==> src/rtl/ahb_slave_if_gen_if.sv <==
// AHB-to-APB bridge front-end bus bundle: AHB request side, APB read-return side,
// and the decoded/pipelined outputs of ahb_slave_if_gen.
// Modports: slave = the bridge front-end, master = whatever drives AHB and consumes outputs.
interface ahb_slave_if_gen_if #(
    parameter int ADDR_W  = 32,
    parameter int DATA_W  = 32,
    parameter int NUM_SLV = 3
);
    // AHB request side
    logic                hwrite;
    logic                hready_in;
    logic [1:0]          htrans;
    logic [ADDR_W-1:0]   haddr;
    logic [DATA_W-1:0]   hwdata;
    // APB return side
    logic [DATA_W-1:0]   pr_data;
    logic                pr_ready;
    // decode outputs
    logic                valid;
    logic [NUM_SLV-1:0]  sel;
    // final pipeline stage
    logic [ADDR_W-1:0]   haddr_p;
    logic [DATA_W-1:0]   hwdata_p;
    logic                hwrite_p;
    logic [NUM_SLV-1:0]  sel_p;
    logic                valid_p;
    // AHB response side
    logic [DATA_W-1:0]   hr_data;
    logic                hready_out;
    logic                hresp;

    modport slave (
        input  hwrite, hready_in, htrans, haddr, hwdata, pr_data, pr_ready,
        output valid, sel, haddr_p, hwdata_p, hwrite_p, sel_p, valid_p,
        output hr_data, hready_out, hresp
    );

    modport master (
        output hwrite, hready_in, htrans, haddr, hwdata, pr_data, pr_ready,
        input  valid, sel, haddr_p, hwdata_p, hwrite_p, sel_p, valid_p,
        input  hr_data, hready_out, hresp
    );
endinterface

==> src/rtl/ahb_slave_if_gen.sv <==
// Purpose: AHB slave front-end: decodes haddr into NUM_SLV regions, pipelines
//   address/control PIPE_DEPTH stages (write data one stage behind), and drives a
//   two-cycle AHB ERROR response for out-of-range NONSEQ/SEQ transfers.
// Latency: valid/sel/hr_data combinational; *_p outputs PIPE_DEPTH enabled edges.
// Backpressure: pipeline only advances when hready_in=1; hready_out follows pr_ready
//   in IDLE and is forced low in the first error cycle.
// Ports: hclk, hreset (sync, active-high), bus (ahb_slave_if_gen_if.slave).
module ahb_slave_if_gen #(
    parameter int                ADDR_W     = 32,
    parameter int                DATA_W     = 32,
    parameter int                NUM_SLV    = 3,
    parameter logic [ADDR_W-1:0] BASE_ADDR  = 32'h8000_0000,
    parameter int                RGN_LOG2   = 26,
    parameter int                PIPE_DEPTH = 2
) (
    input logic               hclk,
    input logic               hreset,
    ahb_slave_if_gen_if.slave bus
);
    localparam int AW1 = ADDR_W + 1;
    // write data trails address by one stage, but always has at least one register
    localparam int DD  = (PIPE_DEPTH > 1) ? PIPE_DEPTH - 1 : 1;

    // Bounds are computed one bit wider so the top of the last region cannot wrap
    localparam logic [AW1-1:0] RGN_LO = {1'b0, BASE_ADDR};
    localparam logic [AW1-1:0] RGN_HI = RGN_LO + (AW1'(NUM_SLV) << RGN_LOG2);

    typedef enum logic [1:0] {
        S_IDLE = 2'd0,
        S_ERR1 = 2'd1,
        S_ERR2 = 2'd2
    } state_t;

    state_t state, state_nxt;

    logic [AW1-1:0]     addr_ext;
    logic [AW1-1:0]     rgn_idx;
    logic               in_range;
    logic [NUM_SLV-1:0] sel_c;
    logic               valid_c;
    logic               err_cond;

    // ---------------- address decode ----------------
    always_comb begin
        addr_ext = {1'b0, bus.haddr};
        in_range = (addr_ext >= RGN_LO) && (addr_ext < RGN_HI);
        rgn_idx  = (addr_ext - RGN_LO) >> RGN_LOG2;
        sel_c    = '0;
        for (int i = 0; i < NUM_SLV; i++) begin
            sel_c[i] = in_range && (rgn_idx == AW1'(i));
        end
    end

    // Only NONSEQ/SEQ (htrans[1]) qualify; BUSY/IDLE never select or error.
    assign err_cond = bus.hready_in && bus.htrans[1] && !in_range;
    assign valid_c  = bus.hready_in && bus.htrans[1] && in_range && (state != S_ERR1);

    assign bus.valid   = valid_c;
    assign bus.sel     = sel_c;
    assign bus.hr_data = bus.pr_data;

    // ---------------- error FSM: state register ----------------
    always_ff @(posedge hclk) begin
        if (hreset) begin
            state <= S_IDLE;
        end else begin
            state <= state_nxt;
        end
    end

    // ---------------- error FSM: next state ----------------
    always_comb begin
        state_nxt = state;
        case (state)
            S_IDLE:  state_nxt = err_cond ? S_ERR1 : S_IDLE;
            S_ERR1:  state_nxt = S_ERR2;
            S_ERR2:  state_nxt = err_cond ? S_ERR1 : S_IDLE;
            default: state_nxt = S_IDLE;
        endcase
    end

    // ---------------- error FSM: outputs ----------------
    // Reset masks any in-flight error so the master sees OKAY throughout reset.
    always_comb begin
        bus.hready_out = bus.pr_ready;
        bus.hresp      = 1'b0;
        if (!hreset) begin
            case (state)
                S_ERR1: begin
                    bus.hready_out = 1'b0;
                    bus.hresp      = 1'b1;
                end
                S_ERR2: begin
                    bus.hready_out = 1'b1;
                    bus.hresp      = 1'b1;
                end
                default: begin
                    bus.hready_out = bus.pr_ready;
                    bus.hresp      = 1'b0;
                end
            endcase
        end
    end

    // ---------------- pipeline ----------------
    logic [ADDR_W-1:0]  addr_q  [PIPE_DEPTH];
    logic               write_q [PIPE_DEPTH];
    logic [NUM_SLV-1:0] sel_q   [PIPE_DEPTH];
    logic               vld_q   [PIPE_DEPTH];
    logic [DATA_W-1:0]  data_q  [DD];

    always_ff @(posedge hclk) begin
        if (hreset) begin
            for (int k = 0; k < PIPE_DEPTH; k++) begin
                addr_q[k]  <= '0;
                write_q[k] <= 1'b0;
                sel_q[k]   <= '0;
                vld_q[k]   <= 1'b0;
            end
            for (int k = 0; k < DD; k++) begin
                data_q[k] <= '0;
            end
        end else if (bus.hready_in) begin
            // out-of-range already decodes to sel=0/valid=0, so stage 1 takes it as-is
            addr_q[0]  <= bus.haddr;
            write_q[0] <= bus.hwrite;
            sel_q[0]   <= sel_c;
            vld_q[0]   <= valid_c;
            for (int k = 1; k < PIPE_DEPTH; k++) begin
                addr_q[k]  <= addr_q[k-1];
                write_q[k] <= write_q[k-1];
                sel_q[k]   <= sel_q[k-1];
                vld_q[k]   <= vld_q[k-1];
            end
            // hwdata arrives in the AHB data phase, one beat after its address
            data_q[0] <= bus.hwdata;
            for (int k = 1; k < DD; k++) begin
                data_q[k] <= data_q[k-1];
            end
        end
    end

    assign bus.haddr_p  = addr_q[PIPE_DEPTH-1];
    assign bus.hwrite_p = write_q[PIPE_DEPTH-1];
    assign bus.sel_p    = sel_q[PIPE_DEPTH-1];
    assign bus.valid_p  = vld_q[PIPE_DEPTH-1];
    assign bus.hwdata_p = data_q[DD-1];

endmodule

==> src/flat_wrapper.sv <==
// flat-port wrapper written by rule: the top's interface ports become plain ports
module ahb_slave_if_gen_flat 
#(
    parameter int                ADDR_W     = 32,
    parameter int                DATA_W     = 32,
    parameter int                NUM_SLV    = 3,
    parameter logic [ADDR_W-1:0] BASE_ADDR  = 32'h8000_0000,
    parameter int                RGN_LOG2   = 26,
    parameter int                PIPE_DEPTH = 2
)
  (hclk, hreset, bus_hwrite, bus_hready_in, bus_htrans, bus_haddr, bus_hwdata, bus_pr_data, bus_pr_ready, bus_valid, bus_sel, bus_haddr_p, bus_hwdata_p, bus_hwrite_p, bus_sel_p, bus_valid_p, bus_hr_data, bus_hready_out, bus_hresp);
  ahb_slave_if_gen_if #(.ADDR_W(ADDR_W), .DATA_W(DATA_W), .NUM_SLV(NUM_SLV)) bus_i ();
  input logic hclk;
  input logic hreset;
  input wire logic [$bits(bus_i.hwrite)-1:0] bus_hwrite;
  input wire logic [$bits(bus_i.hready_in)-1:0] bus_hready_in;
  input wire logic [$bits(bus_i.htrans)-1:0] bus_htrans;
  input wire logic [$bits(bus_i.haddr)-1:0] bus_haddr;
  input wire logic [$bits(bus_i.hwdata)-1:0] bus_hwdata;
  input wire logic [$bits(bus_i.pr_data)-1:0] bus_pr_data;
  input wire logic [$bits(bus_i.pr_ready)-1:0] bus_pr_ready;
  output wire logic [$bits(bus_i.valid)-1:0] bus_valid;
  output wire logic [$bits(bus_i.sel)-1:0] bus_sel;
  output wire logic [$bits(bus_i.haddr_p)-1:0] bus_haddr_p;
  output wire logic [$bits(bus_i.hwdata_p)-1:0] bus_hwdata_p;
  output wire logic [$bits(bus_i.hwrite_p)-1:0] bus_hwrite_p;
  output wire logic [$bits(bus_i.sel_p)-1:0] bus_sel_p;
  output wire logic [$bits(bus_i.valid_p)-1:0] bus_valid_p;
  output wire logic [$bits(bus_i.hr_data)-1:0] bus_hr_data;
  output wire logic [$bits(bus_i.hready_out)-1:0] bus_hready_out;
  output wire logic [$bits(bus_i.hresp)-1:0] bus_hresp;
  assign bus_i.hwrite = bus_hwrite;
  assign bus_i.hready_in = bus_hready_in;
  assign bus_i.htrans = bus_htrans;
  assign bus_i.haddr = bus_haddr;
  assign bus_i.hwdata = bus_hwdata;
  assign bus_i.pr_data = bus_pr_data;
  assign bus_i.pr_ready = bus_pr_ready;
  assign bus_valid = bus_i.valid;
  assign bus_sel = bus_i.sel;
  assign bus_haddr_p = bus_i.haddr_p;
  assign bus_hwdata_p = bus_i.hwdata_p;
  assign bus_hwrite_p = bus_i.hwrite_p;
  assign bus_sel_p = bus_i.sel_p;
  assign bus_valid_p = bus_i.valid_p;
  assign bus_hr_data = bus_i.hr_data;
  assign bus_hready_out = bus_i.hready_out;
  assign bus_hresp = bus_i.hresp;
  ahb_slave_if_gen #(.ADDR_W(ADDR_W), .DATA_W(DATA_W), .NUM_SLV(NUM_SLV), .BASE_ADDR(BASE_ADDR), .RGN_LOG2(RGN_LOG2), .PIPE_DEPTH(PIPE_DEPTH)) u_core (.hclk(hclk), .hreset(hreset), .bus(bus_i));
endmodule
==> config.mk <==
export PLATFORM = asap7
export DESIGN_NAME = ahb_slave_if_gen_flat
export DESIGN_NICKNAME = d
export VERILOG_FILES = /design/src/rtl/ahb_slave_if_gen_if.sv /design/src/rtl/ahb_slave_if_gen.sv /design/src/flat_wrapper.sv
export SDC_FILE = /design/constraint.sdc
export NUM_CORES = 1
export LEC_CHECK = 0
export BUFFER_PORTS_ARGS = -buffer_cell BUFx2_ASAP7_75t_R
export CORE_MARGIN = 1.5
export CORE_UTILIZATION = 40
export CORNER = WC
export DETAILED_ROUTE_END_ITERATION = 8
export HOLD_SLACK_MARGIN = 12.0
export PLACE_DENSITY = 0.7
export SYNTH_ARGS = -nofsm -noshare
export SYNTH_HDL_FRONTEND = slang
export SYNTH_SLANG_ARGS = --single-unit
==> constraint.sdc <==
# times in ps, capacitances in fF
create_clock -name hclk -period 290 [get_ports hclk]
set_input_delay 58 -clock hclk [delete_from_list [all_inputs] [get_ports hclk]]
set_output_delay 58 -clock hclk [all_outputs]
set_load 3 [all_outputs]
Yosys cells after proc, flatten, opt, wreduce, memory -nomap -nowiden

Memories as Yosys holds them, arrays and structs flattened.
Index checks and enable logic that the tools add are counted.

Flip-flop bits (word level): 2
Bits in latches: 0
RAM bits: 106
ROM bits: 0
Bits of input ports: 103
Output and inout port bits: 107
Word-level logic and storage cells: 57
Memories: 5

Memories:

| name           | depth | bits a word | read ports | clocked after Yosys merged registers in | wr ports | line                    | source |
|---|---|---|---|---|---|---|---|
| u_core.addr_q  | 2     | 32          | 2          | 0                                       | 2        | ahb_slave_if_gen.sv:106 | `logic [ADDR_W-1:0] addr_q [PIPE_DEPTH];` |
| u_core.data_q  | 1     | 32          | 1          | 0                                       | 1        | ahb_slave_if_gen.sv:110 | `logic [DATA_W-1:0] data_q [DD];` |
| u_core.sel_q   | 2     | 3           | 2          | 0                                       | 2        | ahb_slave_if_gen.sv:108 | `logic [NUM_SLV-1:0] sel_q [PIPE_DEPTH];` |
| u_core.vld_q   | 2     | 1           | 2          | 0                                       | 2        | ahb_slave_if_gen.sv:109 | `logic vld_q [PIPE_DEPTH];` |
| u_core.write_q | 2     | 1           | 2          | 0                                       | 2        | ahb_slave_if_gen.sv:107 | `logic write_q [PIPE_DEPTH];` |

Add/sub/neg operators: 1
$mul: 0
Div/mod/pow operators: 0
Order comparisons: 2
Eq/ne operators: 5
Shift operators: 0
Multiplexer cells: 21
Bitwise logic cells: 8
Reduce and logical (&&, ||, !) cells: 14

Operator list:

| kind                                                                   | number |
|---|---|
| 32-bit two-way mux                                                     | 3 |
| 33-bit logical NOT                                                     | 1 |
| 32-bit by 32-bit subtractor with 33-bit output (second input constant) | 1 |
| 32-bit >= comparator (second input constant)                           | 1 |
| 32-bit less-than comparator (second input constant)                    | 1 |
| 32-bit OR reduction                                                    | 1 |
| 1-bit two-way mux                                                      | 14 |
| 1-bit logical AND                                                      | 8 |
| 1-bit bitwise OR                                                       | 8 |
| 7-bit by 1-bit equality test with 1-bit output (second input constant) | 1 |
| 7-bit by 2-bit equality test with 1-bit output (second input constant) | 1 |
| 3-bit two-way mux                                                      | 2 |
| 2-bit one-hot mux with 2 select lines                                  | 1 |
| 2-bit OR reduction                                                     | 2 |
| 2-bit by 1-bit equality test with 1-bit output (second input constant) | 1 |
| 2-bit equality test (second input constant)                            | 1 |
| 2-bit logical NOT                                                      | 1 |
| 2-bit by 1-bit != test with 1-bit output (second input constant)       | 1 |
| 1-bit one-hot mux with 2 select lines                                  | 1 |
| 1-bit logical NOT                                                      | 1 |

Depth between registers and ports, before layout

Gate-level depths: netlist of run 1.

Word-level depth: 6
Gate-level depth with buffers: 7
Gate-level depth less buffers: 3

Worst setup path after synthesis of run 1

Ideal clock, no wire load.

Path type: input-to-output
From: input port hreset
To: output port bus_hready_out
Arrival: 216.5 ps
Slack: 15.5 ps
Stages on the path: 5
Cells stage by stage: BUFx6f INVx3 BUFx2 AO21x1 OA21x2

Longest elaborated chain between the ends: 1

Ends and longest elaborated chain:

| element            | line                   | source |
|---|---|---|
| start: declaration | flat_wrapper.sv:14     | `input logic hreset;` |
| 1-bit two-way mux  | ahb_slave_if_gen.sv:87 | `if (!hreset) begin` |
| end: declaration   | flat_wrapper.sv:30     | `output wire logic [$bits(bus_i.hready_out)-1:0] bus_hready_out;` |

No other way between the ends.

Final worst setup path of run 1

From: register u_core.state[0]
To: output port bus_valid

Longest elaborated chain between the ends: 2

Ends and longest elaborated chain:

| element                                  | line                   | source |
|---|---|---|
| start: declaration                       | ahb_slave_if_gen.sv:34 | `state_t state, state_nxt;` |
| start signal: assignment                 | ahb_slave_if_gen.sv:67 | `state <= state_nxt;` |
| 2-bit by 1-bit != test with 1-bit output | ahb_slave_if_gen.sv:56 | `assign valid_c = bus.hready_in && bus.htrans[1] && in_range && (state != S_ERR1);` |
| 1-bit logical AND                        | ahb_slave_if_gen.sv:56 |  |
| end: declaration                         | flat_wrapper.sv:22     | `output wire logic [$bits(bus_i.valid)-1:0] bus_valid;` |

No other way between the ends.

==> impl_metrics.json, run 1 <==
{
  "run_status": "finished, violations left",
  "failed_checks": "negative setup slack",
  "i_o_pin_count": 210,
  "total_leakage_power_nw": 1096,
  "mappedNetlistNets": 728,
  "synth_top_cell_by_area": "DFFHQNx1",
  "maximum_capacitance_violations": 0,
  "powerDensity_mw_per_mm2": 8054,
  "wl_m4_um": 150,
  "grt_setup_unrepaired": "yes",
  "max_clock_freq_ghz": 2.597,
  "via_count_of_the_first_global_routing_pass": 4900,
  "post_synth_inst_count": 625,
  "initial_core_util": 0.4081,
  "cts_max_path_buffers": 2,
  "yosys_warnings": 1,
  "tritoncts.num_buffers": 9,
  "wl_m3_um": 726,
  "final.setup.worst_slack_ps": -95.08,
  "ys_ff_latch": 108,
  "cts.root.buffer_cell": "BUFx4",
  "rr_worst_depth": 4,
  "detail_route_antenna_nets": 0,
  "crit_buf_inv": 2,
  "cp.required_ps": 232,
  "post_drt_via_cell_ratio": 5.982,
  "crit_arrival_ps": 327,
  "fin_setup_tns_ps": -605.3,
  "finalSetupViolations": 69,
  "post_synth_instance_area_um2": 75.26,
  "seq_area_frac_synth": 0.4184,
  "drt-total-wl_mm": 1.533,
  "timing.max_slew.rel_slack": 0.6555,
  "avgRoutedWirePerCell_um": 1.799,
  "syn2layout_area_growth_pct": 17.55,
  "final_min_period_over_clock_period": 1.328,
  "floorplan.die.width_um": 16.72,
  "layout.area.seq_um2": 31.49,
  "insertedDiodeCount": 0,
  "finalHoldViolations": 0,
  "detailedRoute.firstPassIterationCount": 3,
  "place.gp.congestion": 0.5410,
  "worst_path_largest_cell_delay_ps": 100,
  "crit_path_start_kind": "flip-flop",
  "grt_overflow": 0,
  "drt-m2-wl_um": 530,
  "synth_area_per_cell_um2": 0.1204,
  "path_clk_slew_ps": 46,
  "clock_tree.htree_level_count": 3,
  "rows": 50,
  "minimum_period_implied_by_the_final_worst_setup_slack_ps": 385.1,
  "hold_path_depth": 3,
  "worstHoldPathType": "input pin to flip-flop",
  "final_layout_size_suffix_gt1_frac": 0.5891,
  "number_of_nets_in_the_layout": 851,
  "design.die.area_um2": 279.4,
  "core-area_um2": 184.4,
  "critical-path-top-delay-family": "flip-flops",
  "grt_start_max_net_pins": 50,
  "critical_path_cell_count": 4,
  "clock_latency_ps": 98,
  "timing.clock.skew_ps": 8.251,
  "yosysTopAreaCellShare": 0.4184,
  "die_height_um": 16.72,
  "fill_cells": 859,
  "post_route_drc_violation_count": 0,
  "route.vias.total": 5097,
  "final_max_slew_violation_count": 0,
  "worst_slew_pin_slew_ps": 110.3,
  "cell_with_the_largest_stage_delay_on_the_worst_path": "DFFHQNx1",
  "dr.first_iter.drc_count": 100,
  "multi_input_area_um2": 23.69,
  "setup.worst_path.class": "flip-flop to output port",
  "clock-sinks": 108,
  "cp_cell_sequence": "INVx1, NAND2x1, AND3x1, BUFx3",
  "gr-usage-all-layers": 0.06407,
  "dp_cells": 686,
  "irDropWorstVdd_uv": 2474,
  "worstSetupEndpointType": "output port",
  "dp.final_hpwl_mm": 1.061,
  "stdcell_count": 852,
  "tritoncts": "built",
  "buffer_ports.inserted": 144,
  "synth.top_cells.by_area": "DFFHQNx1, OA211x2, BUFx2",
  "path_max_fanout": 4,
  "grt_pass1_wl_mm": 2.353,
  "synth_cell_type_count": 24
}
## metal layers
layer	up-vias	share of wire	GRT usage
M1	2071	-	-
M2	2576	0.35	0.1221
M3	277	0.47	0.1266
M4	165	0.098	0.02892
M5	8	0.081	0.03592
M6	0	0	0.0008897
M7	-	0	0
## state kept, by name, indices dropped and copies added (netlist names)
name,cells
u_core.data_q,32
u_core.vld_q,2
u_core.write_q,2
u_core.state,2
u_core.sel_q,6
u_core.addr_q,64
## Yosys cell counts
| master | count |
|---|---|
| OAI21x1 | 2 |
| INVx4 | 1 |
| BUFx12f | 4 |
| BUFx3 | 43 |
| DFFHQNx1 | 108 |
| NAND2x1 | 105 |
| BUFx6f | 4 |
| AND2x2 | 2 |
| INVx3 | 1 |
| AO21x1 | 2 |
| BUFx2 | 153 |
| OR5x1 | 1 |
| AO32x1 | 1 |
| AOI21x1 | 1 |
| NOR2x1 | 5 |
| INVx1 | 77 |
| AND3x1 | 2 |
| OR2x2 | 1 |
| AND5x1 | 1 |
| AND4x1 | 1 |
| OR3x1 | 4 |
| OA21x2 | 3 |
| OR4x1 | 1 |
| OA211x2 | 102 |
## through the flow
stage                     utilization  hold WS [ps]  power [mW]  setup WS (ps)  instance area (um2)
after floorplan                     -         74.39      0.5226          15.48                75.26
after global placement         0.4027         94.13      0.5133         -13.09                74.27
after detailed placement       0.4027         94.88      0.5150         -11.76                74.27
after CTS                      0.4640         15.80      0.7086         -101.3                85.58
after global routing           0.4797         16.96      0.7354         -113.7                88.47
final                          0.4797         21.82      0.7126         -95.08                88.47
## worst register-to-register path: stages, from the launching register on
cell	delay (ps)
DFFHQNx1	100
INVx1	28
BUFx2	36
OR4x1	54
NOR2x1	17
## where the power goes
group / internal, mW / leakage, nW / switching, mW / total, mW
sequential: 0.367 / 304 / 0.0122 / 0.380
clock: 0.0609 / 23.8 / 0.112 / 0.173
combinational: 0.0894 / 768 / 0.0698 / 0.160
total: 0.518 / 1100 / 0.194 / 0.713
## cell type report
cell class / count / share of cell area
Clock inverter: 3 / 0.002966
Timing Repair Buffer: 316 / 0.2859
Sequential cell: 108 / 0.3560
Multi-Input combinational cell: 234 / 0.2678
Tap cell: 100 / 0.03296
Inverter: 79 / 0.04054
Clock buffer: 12 / 0.01384
## kinds of logic (layout without fill, tap and decap cells)
family,after synthesis,count (layout),synth area share
AND/OR/NAND/NOR,123,123,0.1441
buffers and inverters,283,410,0.2668
AO/OA/AOI/OAI,111,111,0.1707
flip-flops,108,108,0.4184
## placed cells by master (no fill, tap or decap), types with 5 or more instances in the layout
cell type  count
OA211x2      102
NAND2x1      105
BUFx2        223
BUFx3         80
BUFx4         10
NOR2x1         5
INVx1         75
DFFHQNx1     108
BUFx6f         7
## path summary, 6_finish.rpt
kind	endpoint	start	slack [ps]
hold reg to reg	u_core.state[1]	u_core.state[1]	96
hold / removal	u_core.addr_q[0][27]	hreset	22
setup / recovery	bus_valid	u_core.state[0]	-95
setup reg to reg	u_core.state[0]	u_core.state[0]	40
## repair_timing
action                                  in CTS  in global routing
setup buffers                               52                 35
endpoints found under the hold margin       64                  0
hold buffers                                64                  0
pin swaps                                    5                  3
gates cloned                                 0                  0
endpoints found under the setup margin      74                 74
gates resized for setup                     85                  6
Note: power is estimated with default switching activity, not from simulation.
==> inputs of run 2 (changes only) <==
- clock period: 290 -> 500 ps (I/O delays scaled with it)
==> impl_metrics.json, run 2 (same netlist as run 1, synthesis figures left out) <==
{
  "whs_endpoint": "u_core.addr_q[0][27]",
  "cp.required_ps": 400,
  "wl_m4_um": 145,
  "crit_path_start_kind": "flip-flop",
  "timing.clock.skew_ps": 7.179,
  "dp.final_hpwl_mm": 1.017,
  "hold_path_depth": 2,
  "mostFrequentLayoutCells": "BUFx2, DFFHQNx1, NAND2x1",
  "drt-total-wl_mm": 1.370,
  "via_count_of_the_first_global_routing_pass": 4164,
  "tritoncts": "built",
  "final_max_slew_violation_count": 0,
  "cts_max_path_buffers": 2,
  "grt_overflow": 0,
  "post-cts-setup-buffers": 0,
  "worst_min_delay_path_startpoint": "hreset",
  "floorplan.die.width_um": 16.72,
  "top_regs": "u_core.addr_q x64, u_core.data_q x32, u_core.sel_q x6",
  "powerDensity_mw_per_mm2": 5402,
  "fill_cells": 881,
  "path_clk_slew_ps": 49,
  "final_min_period_over_clock_period": 0.9135,
  "avgRoutedWirePerCell_um": 1.991,
  "worst_slew_pin_slew_ps": 206.9,
  "stdcell_count": 688,
  "crit_arrival_ps": 357,
  "die_height_um": 16.72,
  "regToRegEndpoint": "u_core.state[0]",
  "finalSetupViolations": 0,
  "wl_m3_um": 601,
  "clock_latency_ps": 98,
  "initial_core_util": 0.4081,
  "clock_tree.htree_level_count": 3,
  "worstSetupEndpointType": "output port",
  "largest_reg_flops": 64,
  "rows": 50,
  "detailedRoute.firstPassIterationCount": 4,
  "post_drt_via_cell_ratio": 6.403,
  "layout_commonest_cell": "BUFx2",
  "clock-sinks": 108,
  "grt_pass1_wl_mm": 2.115,
  "final_layout_size_suffix_gt1_frac": 0.4711,
  "core-area_um2": 184.4,
  "cts.root.buffer_cell": "BUFx4",
  "max_clock_freq_ghz": 2.189,
  "irDropWorstVdd_uv": 1399,
  "route.vias.total": 4405,
  "syn2layout_area_growth_pct": -0.4650,
  "place.gp.congestion": 0.5481,
  "dp_cells": 672,
  "tritoncts.num_buffers": 9,
  "i_o_pin_count": 210,
  "largest-register": "u_core.addr_q",
  "post_route_drc_violation_count": 0,
  "regToRegStartpoint": "u_core.state[0]",
  "timing.max_slew.rel_slack": 0.3535,
  "insertedDiodeCount": 0,
  "setup.worst_path.class": "flip-flop to output port",
  "number_of_nets_in_the_layout": 686,
  "minimum_period_implied_by_the_final_worst_setup_slack_ps": 456.8,
  "maximum_capacitance_violations": 0,
  "buffer_ports.inserted": 144,
  "design.die.area_um2": 279.4,
  "grt_start_max_net_pins": 101,
  "gr-usage-all-layers": 0.05868,
  "rr_worst_depth": 3,
  "drt-m2-wl_um": 487,
  "detail_route_antenna_nets": 0,
  "run_status": "completed",
  "postCtsHoldBufs": 0,
  "dr.first_iter.drc_count": 108,
  "post_cts_resize_count": 0,
  "finalHoldViolations": 0,
  "worstHoldPathType": "input pin to flip-flop",
  "fin_setup_tns_ps": 0,
  "grt_setup_unrepaired": "no",
  "total_leakage_power_nw": 837.3,
  "r2r_slack_ps": 262,
  "path_max_fanout": 5
}
run 2: critical path: stages (launching register included):
cell      delay (ps)
DFFHQNx1         108
INVx1             37
NAND2x1           33
AND3x1            43
BUFx2             37
run 2: metal layers:
layer,vias to the layer above,GRT usage
M7,-,0
M6,0,0.0008897
M5,8,0.03937
M4,177,0.03267
M3,241,0.1047
M2,2237,0.1139
M1,1742,-
run 2: stage by stage:
step / hold slack [ps] / power, mW / cell area [um2] / setup WS [ps] / util
CTS: 35.11 / 0.4082 / 74.91 / 37.97 / 0.4062
floorplan: 90.53 / 0.3035 / 75.26 / 141.5 / -
global placement: 93.35 / 0.2966 / 73.05 / 93.45 / 0.3960
finish: 40.86 / 0.4046 / 74.91 / 43.23 / 0.4062
detailed placement: 97.02 / 0.2977 / 73.05 / 86.26 / 0.3960
global route: 31.66 / 0.4179 / 74.91 / 22.29 / 0.4062
run 2: how the worst max path moves through the flow:
stage,from,endpoint,slack [ps],cells past startpoint
final,u_core.state[0],bus_valid,43,4
after global routing,u_core.state[0],bus_valid,22,4
after CTS,u_core.state[0],bus_valid,38,4
after detailed placement,bus_hready_in,u_core.data_q[0][28],86,5
after global placement,bus_haddr[31],bus_sel[2],93,5
after floorplan,hreset,bus_hready_out,141,5
run 2: power by group:
part	switching [mW]	total, mW	internal [mW]
Combinational	0.0342	0.0681	0.0334
Sequential	0.00770	0.221	0.213
Clock	0.0675	0.115	0.0479
run 2: layout make-up:
type                            instances  area [um2]  area share
Sequential cell                       108       31.49      0.4204
Clock inverter                          4      0.3645    0.004866
Multi-Input combinational cell        234       23.69      0.3163
Timing Repair Buffer                  151       11.39      0.1520
Inverter                               79       3.558     0.04749
Clock buffer                           12       1.502     0.02005
Tap cell                              100       2.916     0.03893
